$ cat src/rtl/lcd_cmd_driver.sv
// lcd_cmd_driver: 4-entry {ON, RS, byte} command FIFO feeding an HD44780 write sequencer.
// The FSM paces setup, enable pulse, hold and execution wait for every popped entry.
module lcd_cmd_driver #(
  parameter int SETUP_CYC = 2,
  parameter int PULSE_CYC = 12,
  parameter int HOLD_CYC  = 2,
  parameter int EXEC_CYC  = 2000,
  parameter int LONG_CYC  = 82000
) (
  input  logic        clk_i,
  input  logic        rst_i,
  input  logic        lcd_we_i,
  input  logic [31:0] lcd_wdata_i,
  output logic        lcd_on_o,
  output logic        lcd_rs_o,
  output logic        lcd_rw_o,
  output logic        lcd_en_o,
  output logic [7:0]  lcd_data_o,
  output logic        busy_o,
  output logic        full_o,
  output logic        overflow_o,
  output logic [2:0]  level_o
);

  localparam int MAX_SP  = (SETUP_CYC > PULSE_CYC) ? SETUP_CYC : PULSE_CYC;
  localparam int MAX_SPH = (MAX_SP > HOLD_CYC) ? MAX_SP : HOLD_CYC;
  localparam int MAX_EL  = (EXEC_CYC > LONG_CYC) ? EXEC_CYC : LONG_CYC;
  localparam int MAX_CYC = (MAX_SPH > MAX_EL) ? MAX_SPH : MAX_EL;
  localparam int CW      = $clog2(MAX_CYC) + 1;

  localparam logic [CW-1:0] L_SETUP = CW'(SETUP_CYC - 1);
  localparam logic [CW-1:0] L_PULSE = CW'(PULSE_CYC - 1);
  localparam logic [CW-1:0] L_HOLD  = CW'(HOLD_CYC - 1);
  localparam logic [CW-1:0] L_EXEC  = CW'(EXEC_CYC - 1);
  localparam logic [CW-1:0] L_LONG  = CW'(LONG_CYC - 1);
  localparam logic [CW-1:0] L_ONE   = CW'(1);

  typedef enum logic [2:0] {
    ST_IDLE,
    ST_SETUP,
    ST_PULSE,
    ST_HOLD,
    ST_WAIT
  } state_t;

  state_t        r_state;
  logic [CW-1:0] r_cnt;
  logic          r_en;
  logic          r_on;
  logic          r_rs;
  logic [7:0]    r_data;

  logic [9:0]    r_mem [4];
  logic [1:0]    r_wptr;
  logic [1:0]    r_rptr;
  logic [2:0]    r_count;
  logic          r_ovf;
  logic          r_full;
  logic          r_busy;

  logic          w_push;
  logic          w_pop;
  logic          w_drop;
  logic [2:0]    w_count_next;
  logic          w_fsm_active_next;
  logic          w_long;
  logic [9:0]    w_head;
  logic [9:0]    w_entry;
  logic          w_unused_bits;

  assign w_entry       = {lcd_wdata_i[31], lcd_wdata_i[9], lcd_wdata_i[7:0]};
  assign w_unused_bits = ^{lcd_wdata_i[30:10], lcd_wdata_i[8]};
  assign w_head        = r_mem[r_rptr];

  // Full is judged on the registered count, so a write in a pop cycle at count 4 is dropped.
  assign w_pop  = (r_state == ST_IDLE) && (r_count != 3'd0);
  assign w_push = lcd_we_i && (r_count < 3'd4);
  assign w_drop = lcd_we_i && (r_count >= 3'd4);

  // Clear and home need the long execution wait; everything else uses the normal one.
  assign w_long = !r_rs && ((r_data == 8'h01) || (r_data == 8'h02) || (r_data == 8'h03));

  always_comb begin
    w_count_next = r_count;
    case ({w_push, w_pop})
      2'b10:   w_count_next = r_count + 3'd1;
      2'b01:   w_count_next = r_count - 3'd1;
      default: w_count_next = r_count;
    endcase
  end

  always_comb begin
    w_fsm_active_next = 1'b1;
    case (r_state)
      ST_IDLE: w_fsm_active_next = w_pop;
      ST_WAIT: w_fsm_active_next = (r_cnt != '0);
      default: w_fsm_active_next = 1'b1;
    endcase
  end

  always_ff @(posedge clk_i) begin
    if (w_push) begin
      r_mem[r_wptr] <= w_entry;
    end
  end

  always_ff @(posedge clk_i) begin
    if (rst_i) begin
      r_wptr  <= 2'd0;
      r_rptr  <= 2'd0;
      r_count <= 3'd0;
      r_ovf   <= 1'b0;
      r_full  <= 1'b0;
      r_busy  <= 1'b0;
    end else begin
      if (w_push) begin
        r_wptr <= r_wptr + 2'd1;
      end
      if (w_pop) begin
        r_rptr <= r_rptr + 2'd1;
      end
      if (w_drop) begin
        r_ovf <= 1'b1;
      end
      r_count <= w_count_next;
      r_full  <= (w_count_next == 3'd4);
      r_busy  <= w_fsm_active_next || (w_count_next != 3'd0);
    end
  end

  always_ff @(posedge clk_i) begin
    if (rst_i) begin
      r_state <= ST_IDLE;
      r_cnt   <= '0;
      r_en    <= 1'b0;
      r_on    <= 1'b0;
      r_rs    <= 1'b0;
      r_data  <= 8'h00;
    end else begin
      case (r_state)
        ST_IDLE: begin
          if (w_pop) begin
            {r_on, r_rs, r_data} <= w_head;
            r_cnt   <= L_SETUP;
            r_state <= ST_SETUP;
          end
        end
        ST_SETUP: begin
          if (r_cnt == '0) begin
            r_cnt   <= L_PULSE;
            r_en    <= 1'b1;
            r_state <= ST_PULSE;
          end else begin
            r_cnt <= r_cnt - L_ONE;
          end
        end
        ST_PULSE: begin
          if (r_cnt == '0) begin
            r_cnt   <= L_HOLD;
            r_en    <= 1'b0;
            r_state <= ST_HOLD;
          end else begin
            r_cnt <= r_cnt - L_ONE;
          end
        end
        ST_HOLD: begin
          if (r_cnt == '0) begin
            r_cnt   <= w_long ? L_LONG : L_EXEC;
            r_state <= ST_WAIT;
          end else begin
            r_cnt <= r_cnt - L_ONE;
          end
        end
        ST_WAIT: begin
          if (r_cnt == '0) begin
            r_state <= ST_IDLE;
          end else begin
            r_cnt <= r_cnt - L_ONE;
          end
        end
        default: begin
          r_state <= ST_IDLE;
          r_en    <= 1'b0;
        end
      endcase
    end
  end

  assign lcd_on_o   = r_on;
  assign lcd_rs_o   = r_rs;
  assign lcd_rw_o   = 1'b0;
  assign lcd_en_o   = r_en;
  assign lcd_data_o = r_data;
  assign busy_o     = r_busy;
  assign full_o     = r_full;
  assign overflow_o = r_ovf;
  assign level_o    = r_count;

endmodule

$ cat config.mk
export PLATFORM = ihp-sg13g2
export DESIGN_NAME = lcd_cmd_driver
export DESIGN_NICKNAME = d
export VERILOG_FILES = /design/src/rtl/lcd_cmd_driver.sv
export SDC_FILE = /design/constraint.sdc
export NUM_CORES = 1
export LEC_CHECK = 0
export BUFFER_PORTS_ARGS = -buffer_cell sg13g2_buf_4
export CAP_MARGIN = 20
export CELL_PAD_IN_SITES_DETAIL_PLACEMENT = 0
export CELL_PAD_IN_SITES_GLOBAL_PLACEMENT = 2
export CORE_MARGIN = 20
export CORE_UTILIZATION = 40
export DETAILED_ROUTE_END_ITERATION = 8
export PLACE_DENSITY_LB_ADDON = 0.2
export SYNTH_ARGS = -nofsm -noshare
export SYNTH_HDL_FRONTEND = slang
export SYNTH_SLANG_ARGS = --single-unit
$ cat constraint.sdc
create_clock -name clk_i -period 1.55 [get_ports clk_i]
set_clock_uncertainty 0.05 [all_clocks]
set_input_delay 0.31 -clock clk_i [delete_from_list [all_inputs] [get_ports clk_i]]
set_output_delay 0.31 -clock clk_i [all_outputs]
set_load 0.005 [all_outputs]
======== After elaboration in Yosys (flattened, before gate mapping) ========
Memory sizes are Yosys's and may differ from the RTL's. A register that Yosys moved wholly into a read port is not among the register bits.
Cells that the tools add are included.
storage, ports and cells
  memory bits (writable) .................. 40
  latch bits .............................. 0
  flip-flop bits (word level) ............. 32
  ROM bits ................................ 0
  word-level logic and storage cells ...... 73
  output and inout bits ................... 18
  memories ................................ 1
memory list
  memory  depth  bits a word  rd ports  clocked after memory_dff  wr ports  RTL line  RTL
  r_mem   4      10           1         1                         1         53        logic [9:0] r_mem [4];
cells by class
  shifts and indexed selects .............. 0
  $add $sub $neg .......................... 5
  reduce and logical (&&, ||, !) cells .... 19
  div/mod/pow operators ................... 0
  magnitude comparators ................... 2
  multiply operators ...................... 0
  mux-type cells .......................... 20
  bitwise gates (word level) .............. 1
  equality and inequality tests ........... 16
operators by type and width
  cell                                                      number
  two-way mux 18 bit                                        5
  case mux 18 bit (5 select lines)                          1
  logical NOT 18 bit                                        1
  nonzero test 18 bit                                       1
  subtractor 18 x 1 -> 18 bit, second input constant        1
  two-way mux 17 bit                                        1
  equality test 8 x 2 -> 1 bit, second input constant       2
  two-way mux 3 bit                                         5
  case mux 3 bit (5 select lines)                           1
  != test 2 bit, second input constant                      6
  equality test 8 x 1 -> 1 bit, second input constant       1
  equality test 3 x 2 -> 1 bit, second input constant       2
  equality test 3 bit, second input constant                2
  case mux 3 bit (2 select lines)                           1
  AND reduction 3 bit                                       2
  nonzero test 3 bit                                        2
  AND reduction 5 bit                                       1
  nonzero test 5 bit                                        1
  adder 2 x 1 -> 2 bit, second input constant               2
  logical AND 1 bit                                         4
  two-way mux 1 bit                                         4
  adder 3 x 1 -> 3 bit, second input constant               1
  equality test 3 x 1 -> 1 bit, second input constant       1
  greater-or-equal comparator 3 bit, second input constant  1
  12 further kinds                                          14

======== Depth between registers and ports, before layout ========
Gate-level depths: netlist of run 1.
  depth after elaboration ................. 7
  gate-level depth with buffers ........... 9

======== Worst setup path after synthesis of run 1 ========
OpenSTA, ideal clock, no wires.
  kind .................................... register to register
  from .................................... register r_cnt[0]
  to ...................................... register r_en (netlist: lcd_en_o)
  period minus slack after synthesis ...... 1.348 ns
  stages on the path, launching flop included .. 7
  path slack .............................. 0.202 ns
  buffers on the path ..................... 0
  setup time .............................. 0.124 ns
  data arrival time ....................... 1.173 ns
  cells stage by stage .................... dfrbpq_1 nor4_2 nand4_1 nor2_2 nand3_1 a21o_1 a21oi_2
on the way
  cells in the longest elaborated chain, start to end .. 3
  elaborated cells between the ends (all ways) .. 4
  classes of those cells .................. 2 x eq/ne; 2 x reduce/logical
RTL lines
  element                          RTL line  RTL
  from (decl)                      47        logic [CW-1:0] r_cnt;
  from (signal assigned)           154       r_cnt <= r_cnt - L_ONE;
  from (signal assigned)           163       r_cnt <= r_cnt - L_ONE;
  from (signal assigned)           168       r_cnt <= w_long ? L_LONG : L_EXEC;
  logical NOT 18 bit *             149, 158
  != test 2 bit (no line)          --
  AND reduction 3 bit (no line) *  --
  to (signal assigned)             151       r_en <= 1'b1;
  to (signal assigned)             160       r_en <= 1'b0;
  to (signal assigned)             183       r_en <= 1'b0;
  to (decl)                        48        logic r_en;
Every way passes the cells marked *; elsewhere a longest branch is shown, timed or not.
A chain may end at the register's enable or synchronous reset.

======== Worst setup path after layout of run 1 ========
  from .................................... register r_cnt[2]
  to ...................................... register r_en (netlist: lcd_en_o)
Same word-level chain as after synthesis.

==> results of run 1 <==
-- what timing repair did --
item	in CTS	in global routing
hold buffers	0	0
setup buffers	0	3
endpoints found under the setup margin	0	3
gates resized for setup	0	1
-- cell usage after synthesis, drive strengths merged, types with 4 or more instances --
| cell | count | area, um2 |
|---|---|---|
| nor3 | 8 | 72.6 |
| or3 | 5 | 63.5 |
| mux4 | 10 | 381 |
| nand2 | 50 | 367 |
| a21o | 8 | 102 |
| a21oi | 25 | 232 |
| inv | 8 | 43.5 |
| dfrbpq | 82 | 4020 |
| mux2 | 41 | 744 |
| nor4 | 12 | 152 |
| buf | 23 | 174 |
| nand3 | 16 | 145 |
| nor2b | 5 | 45.4 |
| o21ai | 26 | 236 |
| nor2 | 32 | 236 |
| xnor2 | 5 | 72.6 |
| and3 | 4 | 50.8 |
-- worst max-delay path, delay by kind of cell (launching register included) --
| family | cells | cell delay, ns |
|---|---|---|
| AOI/OAI and AO/OA | 2 | 0.20 |
| buffers and inverters | 1 | 0.16 |
| DFF | 1 | 0.21 |
| and+or+nand+nor | 4 | 0.69 |
-- logic make-up (layout without fill, tap and decap cells) --
group | Yosys count | after routing | synth area share
and+or+nand+nor | 146 | 146 | 0.174
DFF | 82 | 82 | 0.545
AOI/OAI and AO/OA | 63 | 63 | 0.0841
buffers and inverters | 31 | 111 | 0.0295
muxes | 51 | 51 | 0.152
other | 2 | 83 | 0.00197
xor gates and xnor gates | 7 | 7 | 0.0138
-- final timing paths --
kind / start / endpoint / slack (ns) / cells after the start
worst max-delay path: r_cnt[2] / lcd_en_o / 0.13 / 7
worst min-delay path: rst_i / r_cnt[0] / 0.07 / 2
worst max register to register: r_cnt[2] / lcd_en_o / 0.13 / 7
worst min register to register: r_cnt[17] / r_cnt[17] / 0.23 / 2
-- registers in the layout, indices dropped and copies added (netlist names) --
name        count
level_o         3
r_cnt          18
lcd_on_o        1
overflow_o      1
lcd_rs_o        1
full_o          1
lcd_data_o      8
r_mem          40
r_wptr          2
r_state         3
lcd_en_o        1
r_rptr          2
busy_o          1
-- final cells by class --
type	count	area, um2
fillers	1062	8850
flip-flops and latches	82	4020
multi-input cells	267	3140
repair buffers	72	787
tie cells	83	602
clock buffers	17	392
clock inverters	14	76.2
inverters	8	43.5
-- per-layer routing --
metal   track usage  routed length (um)  up-vias
Metal4            0                  83        0
Metal3       0.0911                5430       27
Metal5            0                   0        -
Metal1            -                   -     1651
Metal2        0.152                7180     1331
-- cells in the final DEF (no fill, tap or decap), types with 18 or more instances in the layout --
cell type and instances:
a21oi_1 24, buf_1 35, buf_4 32, buf_8 18, dfrbpq_1 82, inv_1 22, mux2_1 41, nand2_1 49
nor2_1 31, o21ai_1 26, tiehi 82
-- stage by stage --
stage	worst slack [ns]	power (mW)	area (um2)	hold slack, ns
2_1_floorplan	0.202	5.87	7970	0.209
3_3_place_gp	0.124	6.76	8550	0.223
3_5_place_dp	0.118	6.78	8550	0.228
4_1_cts	0.0634	8.22	9020	0.0629
5_1_grt	0.00600	8.69	9060	0.0612
6_report	0.129	8.20	9060	0.0747
-- report_power, final --
group	switching [mW]	total, mW	internal, mW
registers	0.306	4.09	3.78
logic	1.47	2.71	1.24
clock network	0.589	1.40	0.805
total	2.37	8.20	5.83
==> impl_metrics.tcl, run 1 <==
set metrics [dict create \
    final_core_util 0.506 \
    yosysSeqAreaShare 0.545 \
    drv_fanout 1 \
    fmax_mhz 703 \
    dp_cells 509 \
    antenna_found_initial 0 \
    finalCriticalPeriod_ns 1.42 \
    power_density_mw_per_mm2 905 \
    cts_tree "built" \
    min_period_over_period 0.917 \
    status "finished, violations left" \
    nWellTaps 0 \
    peakVddDrop_mv 13.2 \
    syn_area_mm2 0.00738 \
    ys.flop_type "dfrbpq_1" \
    hold_class "primary input to flop" \
    avgSynthCellArea_um2 19.3 \
    io_buffers 29 \
    clock-sinks 82 \
    worstPathRequired_ns 1.71 \
    cts_buffers 17 \
    clkSlewWorstSetupHoldPaths_ns 0.04 \
    leakage_nw 597 \
    rsz0062_at_grt "no" \
    io_pins 53 \
    grt_usage 0.0589 \
    drc 0 \
    clock_latency_ns 0.34 \
    wl_per_cell_um 23.4 \
    crit_path_start_kind "flop" \
    max_cap_viol_count 0 \
    nets 566 \
    final_cells 543 \
    synth_cells 382 \
    synth_seq_cells 82 \
    h-tree-depth 4 \
    start_util 0.412 \
    drive_gt1_frac 0.110 \
    routed_wl_um 12700 \
    setup_viol 0 \
    max_stage_delay_ns 0.22 \
    drtIter0Drc 94 \
    worstMarginPinSlew_ns 0.282 \
    clk_path_buf_depth 2 \
    syn2layout_area_growth_pct 22.8 \
    antenna_left 0 \
    clock-root-buffer "buf_4" \
    die_w_um 176 \
    rows 35 \
    core_area_mm2 0.0179 \
    relSlewSlack 0.888 \
    ys_warn_count 1 \
    hold_viol 0 \
    die_y_um 176 \
    dieArea_mm2 0.0309 \
    cp_slowest_cell "nor4_2" \
    criticalPathCategory "flop to flop" \
    grt_max_degree 17 \
    fin_tns_setup_ns 0 \
    vias 3009 \
    drv_slew 0 \
    grt_pass1_vias 3214 \
    gp_congestion 0.496 \
    diodes 0 \
    overflow 0 \
    yosysUniqueCellTypes 34 \
    cp_max_fo 6 \
    dr.pass1.iters 4 \
    grt_first_pass_wirelength_um 20700 \
    end_kind "flop" \
    violations "max-fanout violations" \
    path_cells "nor4_2, nand4_1, buf_1, nor2_2, nand3_1, a21o_1, a21oi_2" \
    dpl.hpwl_um 9580 \
    arrival_ns 1.58 \
    viasPerCell 5.54 \
]
Note: power is estimated with default switching activity, not from simulation.
==> run 2: changes to the inputs <==
Settings changed: ABC_AREA set to 1, CORE_UTILIZATION 40 to 38, MAX_ROUTING_LAYER set to Metal4.
==> run 2 against run 1 <==
Compared with the run above: the run ends with max-fanout violations, negative setup slack unresolved; sequential cell count did not move; sequential power rose by 4%; utilization grew 1.8 points; highest routed layer unchanged; power rose by 20%; global-route usage grew 2.3 points; worst setup slack got worse by 0.37 ns; final cell count rose by 27%; critical path type unchanged; wire length increased by 8.7%; fmax down 21%.
==> impl_metrics.tcl, run 2 <==
set metrics [dict create \
    io_buffers 29 \
    drc 0 \
    hold_viol 0 \
    place_ws_ns -0.257 \
    final_cell_mix "82 x tiehi, 79 x dfrbpq_1, 74 x o21ai_1, 69 x buf_1, 63 x inv_1" \
    clock_latency_ns 0.29 \
    routed_wl_um 13800 \
    cp_max_fo 6 \
    multi_input_area_mm2 0.00312 \
    fill_cells 1114 \
    power_mw 9.84 \
    synth.area.top_cells "dfrbpq_1 53%, o21ai_1 8.9%, nand2_1 6.2%" \
    cts_tree "built" \
    finalCriticalPeriod_ns 1.79 \
    leakage_nw 621 \
    synth_common_cells "82 x dfrbpq_1, 74 x o21ai_1, 64 x nand2_1" \
    die_w_um 181 \
    criticalPathCategory "flop to flop" \
    relSlewSlack 0.902 \
    largest_reg_flops 40 \
    drv_fanout 1 \
    peakVddDrop_mv 9.02 \
    syn_area_mm2 0.00752 \
    finalWorstSetupSlack_ns -0.239 \
    ys.flop_type "dfrbpq_1" \
    core_area_mm2 0.0191 \
    clk_path_buf_depth 2 \
    nets 714 \
    antenna_found_initial 0 \
    synth_seq_cells 82 \
    crit_path_start_kind "flop" \
    yosysUniqueCellTypes 29 \
    diodes 0 \
    hold_class "primary input to flop" \
    setup_viol 23 \
    final_common_cell "tiehi" \
    final_cells 691 \
    min_period_over_period 1.15 \
    die_y_um 181 \
    seqCellArea_mm2 0.00402 \
    top_register "r_mem" \
    ys_warn_count 1 \
    dpl.hpwl_um 10400 \
    nWellTaps 0 \
    status "finished, violations left" \
    rsz0062_at_grt "yes" \
    arrival_ns 1.90 \
    synth.most_common_cell "dfrbpq_1" \
    overflow 0 \
    dp_cells 648 \
    drv_slew 0 \
    gp_congestion 0.594 \
    fmax_mhz 559 \
    end_kind "flop" \
    max_cap_viol_count 0 \
    h-tree-depth 4 \
    synth_top_area_frac 0.534 \
    avgSynthCellArea_um2 15.2 \
    drtIter0Drc 125 \
    clkSlewWorstSetupHoldPaths_ns 0.03 \
    worstPathRequired_ns 1.67 \
    clock-sinks 82 \
    cts_buffers 17 \
    grt_first_pass_wirelength_um 22200 \
    grt_usage 0.0815 \
    viasPerCell 5.17 \
    wl_per_cell_um 20.0 \
    holdPathStages 2 \
    yosysSeqAreaShare 0.534 \
    reg2reg_depth 15 \
    dieArea_mm2 0.0326 \
    syn2layout_area_growth_pct 33.0 \
    grt_pass1_vias 3682 \
    worstMarginPinSlew_ns 0.246 \
    vias 3571 \
    start_util 0.394 \
    antenna_left 0 \
    yosysTopAreaCell "dfrbpq_1" \
    grt_max_degree 17 \
    rows 36 \
    violations "max-fanout violations, negative setup slack" \
    dr.pass1.iters 4 \
    io_pins 53 \
    clock-root-buffer "buf_8" \
    drive_gt1_frac 0.159 \
    synth_cells 493 \
    power_density_mw_per_mm2 984 \
]
-- run 2: cells by family (layout without fill, tap and decap cells) --
| kind of cell | Yosys count | after routing | synth area share |
|---|---|---|---|
| and+or+nand+nor | 185 | 185 | 0.201 |
| buffers and inverters | 80 | 197 | 0.0664 |
| DFF | 82 | 82 | 0.534 |
| AOI/OAI and AO/OA | 124 | 124 | 0.153 |
| xor gates and xnor gates | 10 | 10 | 0.0193 |
| muxes | 10 | 10 | 0.0241 |
| other | 2 | 83 | 0.00193 |
-- run 2: repair_timing --
action,4_1_cts,5_1_grt
gates resized for setup,13,26
endpoints found under the setup margin,23,24
setup buffers,9,5
hold buffers,0,0
hold endpoints to repair,0,0
pin swaps,6,5
-- run 2: metal layers --
layer	GRT usage	vias up	wire length [um]
Metal1	-	1981	-
Metal2	0.157	1558	8270
Metal3	0.0859	32	5370
Metal4	0.000137	0	148
Metal5	-	-	0
-- run 2: power by group --
| part | total [mW] | switching [mW] | internal (mW) |
|---|---|---|---|
| Clock | 2.28 | 0.712 | 1.57 |
| Sequential | 4.25 | 0.315 | 3.93 |
| Combinational | 3.31 | 1.76 | 1.55 |
-- run 2: cell type report --
type | instances | share of cell area
clock buffer | 17 | 0.0750
tie | 83 | 0.0603
sequential | 82 | 0.402
multi-input combinational | 329 | 0.312
clock inverter | 14 | 0.00762
timing repair buffer | 113 | 0.113
inverter | 53 | 0.0299
-- run 2: path summary, 6_finish.rpt --
check	to	startpoint	slack, ns
max	r_cnt[13]	r_cnt[0]	-0.24
min	level_o[2]	rst_i	0.11
max reg2reg	r_cnt[13]	r_cnt[0]	-0.24
min reg2reg	r_mem[2][5]	r_mem[2][5]	0.24
-- run 2: worst max-delay path, stage by stage (launching register included) --
cell and delay, ns:
dfrbpq_2 0.18, nor2_2 0.06, nand4_1 0.13, nor3_2 0.13, nand4_1 0.17, nor3_2 0.11, nand3_1 0.12, nor3_2 0.09
nand3_1 0.14, nand2_2 0.06, nand2_2 0.12, inv_4 0.09, buf_8 0.09, nor2_2 0.03, nor2_2 0.05, nor2_1 0.03
-- run 2: stage by stage --
step	instance area, um2	setup TNS [ns]	util	hold slack (ns)
finish	10000	-4.86	0.524	0.108
global route	10000	-9.52	0.524	0.102
CTS	9840	-5.01	0.516	0.0971
detailed placement	8900	-4.62	0.467	0.229
global placement	8900	-4.05	0.467	0.225
floorplan	8140	-8.95	-	0.216
==> run 3: changes to the inputs <==
Settings changed: ABC_AREA 1 to 0, CORE_UTILIZATION 38 to 40, RECOVER_POWER set to 50.
==> run 3 against run 2 <==
Compared with the run above: sequential power shrank 4%; clock power shrank 39%; clock-buffer cell count is the same; final cell count shrank 21%; power shrank 17%; fmax grew 24%; the flow finishes with violations (max-fanout violations); design area shrank 9.7%; utilization shrank 2.0 points; first-iteration DRC count shrank 18%; worst setup slack gained 0.35 ns; sequential cell count is the same; critical path depth shrank 8; largest cell class unchanged.
==> impl_metrics.tcl, run 3 (synthesized netlist as in run 1, its figures left out) <==
set metrics [dict create \
    p_switching_mw 2.35 \
    die_y_um 176 \
    whs_endpoint "r_cnt[0]" \
    clock_latency_ns 0.34 \
    drv_fanout 1 \
    place_ws_ns 0.118 \
    syn2layout_area_growth_pct 22.4 \
    io_buffers 29 \
    antenna_left 0 \
    viasPerCell 5.53 \
    power_density_mw_per_mm2 903 \
    design_area_mm2 0.00903 \
    crit_path_start_kind "flop" \
    fmax_mhz 693 \
    worst-path-buf-inv 1 \
    reg2reg_depth 7 \
    dr.pass1.iters 4 \
    relSlewSlack 0.873 \
    die_w_um 176 \
    nets 566 \
    cts_tree "built" \
    hold_class "primary input to flop" \
    criticalPathCategory "flop to flop" \
    drive_gt1_frac 0.0718 \
    dieArea_mm2 0.0309 \
    grt.metal2_usage 0.154 \
    core_area_mm2 0.0179 \
    leakage_nw 595 \
    cts_setup_buffers 0 \
    worstPathRequired_ns 1.71 \
    pwr-share-comb 0.328 \
    grt_pass1_vias 3228 \
    end_kind "flop" \
    top_register "r_mem" \
    rr_startpoint "r_cnt[13]" \
    r2r_setup_slack_ns 0.11 \
    peakVddDrop_mv 13.0 \
    antenna_found_initial 0 \
    vias 3004 \
    worstMarginPinSlew_ns 0.319 \
    drc 0 \
    grt_first_pass_wirelength_um 20800 \
    timing.rr.end "r_cnt[10]" \
    setup_viol 0 \
    routed_wl_um 12700 \
    clock-sinks 82 \
    largest_reg_flops 40 \
    final_cell_mix "82 x dfrbpq_1, 82 x tiehi, 49 x nand2_1, 41 x mux2_1, 38 x buf_1" \
    clk_path_buf_depth 2 \
    status "finished, violations left" \
    post_cts_resized 0 \
    grt_usage 0.0823 \
    start_util 0.412 \
    switching_share 0.289 \
    seq_power_share 0.499 \
    violations "max-fanout violations" \
    rsz0062_at_grt "no" \
    fin_tns_setup_ns 0 \
    wl_per_cell_um 23.4 \
    cp_top_family "simple AND/OR/NAND/NOR gates" \
    max_stage_delay_ns 0.31 \
    power_mw 8.15 \
    rows 35 \
    arrival_ns 1.60 \
    cts_buffers 17 \
    clockPowerShare 0.172 \
    max_cap_viol_count 0 \
    place_area_mm2 0.00855 \
    overflow 0 \
    finalCriticalPeriod_ns 1.44 \
    use_metal4 0 \
    hold_viol 0 \
    final_core_util 0.504 \
    drv_slew 0 \
    grt-busiest-layer "Metal2" \
    path_cells "nor4_1, and2_1, buf_1, a21o_1, a21oi_1, o21ai_1, nand3_1" \
    nWellTaps 0 \
    cp_slowest_cell "nor4_1" \
    clkSlewWorstSetupHoldPaths_ns 0.04 \
    dpl.hpwl_um 9580 \
    holdPathStages 2 \
    cp_max_fo 6 \
    grtUsagemetal3 0.0904 \
    grt_max_degree 17 \
    h-tree-depth 4 \
    io_pins 53 \
    internal_power_mw 5.80 \
    diodes 0 \
    min_from "rst_i" \
    gp_congestion 0.612 \
    drtIter0Drc 102 \
    clock-root-buffer "buf_4" \
    finalWorstSetupSlack_ns 0.108 \
    cts_hold_buf 0 \
    min_period_over_period 0.931 \
]
-- run 3: how the worst max path moves through the flow --
stage	from	end	slack (ns)	cells past startpoint
CTS	r_cnt[2]	lcd_en_o	0.06	7
finish	r_cnt[13]	r_cnt[10]	0.11	7
detailed placement	r_cnt[2]	r_cnt[9]	0.12	7
floorplan	r_cnt[0]	lcd_en_o	0.20	6
global placement	r_cnt[2]	lcd_en_o	0.12	7
global route	r_cnt[2]	lcd_en_o	0.006	7
-- run 3: worst reg2reg max path, stage delays in order, from the launching register on --
cell and delay (ns):
dfrbpq_1 0.21, nor4_1 0.31, and2_1 0.17, buf_1 0.11, a21o_1 0.21, a21oi_1 0.06
o21ai_1 0.10, nand3_1 0.09
-- run 3: final cells by class --
type / instances / area (um2)
fillers: 1063 / 8880
flip-flops and latches: 82 / 4020
multi-input cells: 267 / 3130
repair buffers: 72 / 767
tie cells: 83 / 602
clock buffers: 17 / 392
clock inverters: 14 / 76.2
inverters: 8 / 43.5
-- run 3: layer usage --
layer | vias to the layer above | part of all wire | routed length, um
Metal2 | 1339 | 0.56 | 7180
Metal3 | 17 | 0.43 | 5450
Metal4 | 0 | 0.0061 | 77
Metal1 | 1648 | - | -
Metal5 | - | 0 | 0
-- run 3: metrics by stage --
step           hold WS [ns]  cells
2_1_floorplan         0.209    463
3_3_place_gp          0.223    509
3_5_place_dp          0.228    509
4_1_cts              0.0629    540
5_1_grt              0.0508    543
6_report             0.0701    543
-- run 3: power groups by stage --
stage | clock network, mW | registers, mW | logic (mW)
detailed placement | 0 | 4.13 | 2.66
finish | 1.40 | 4.07 | 2.68
floorplan | 0 | 4.01 | 1.85
global route | 1.53 | 4.14 | 2.98
global placement | 0 | 4.11 | 2.65
CTS | 1.44 | 4.09 | 2.68
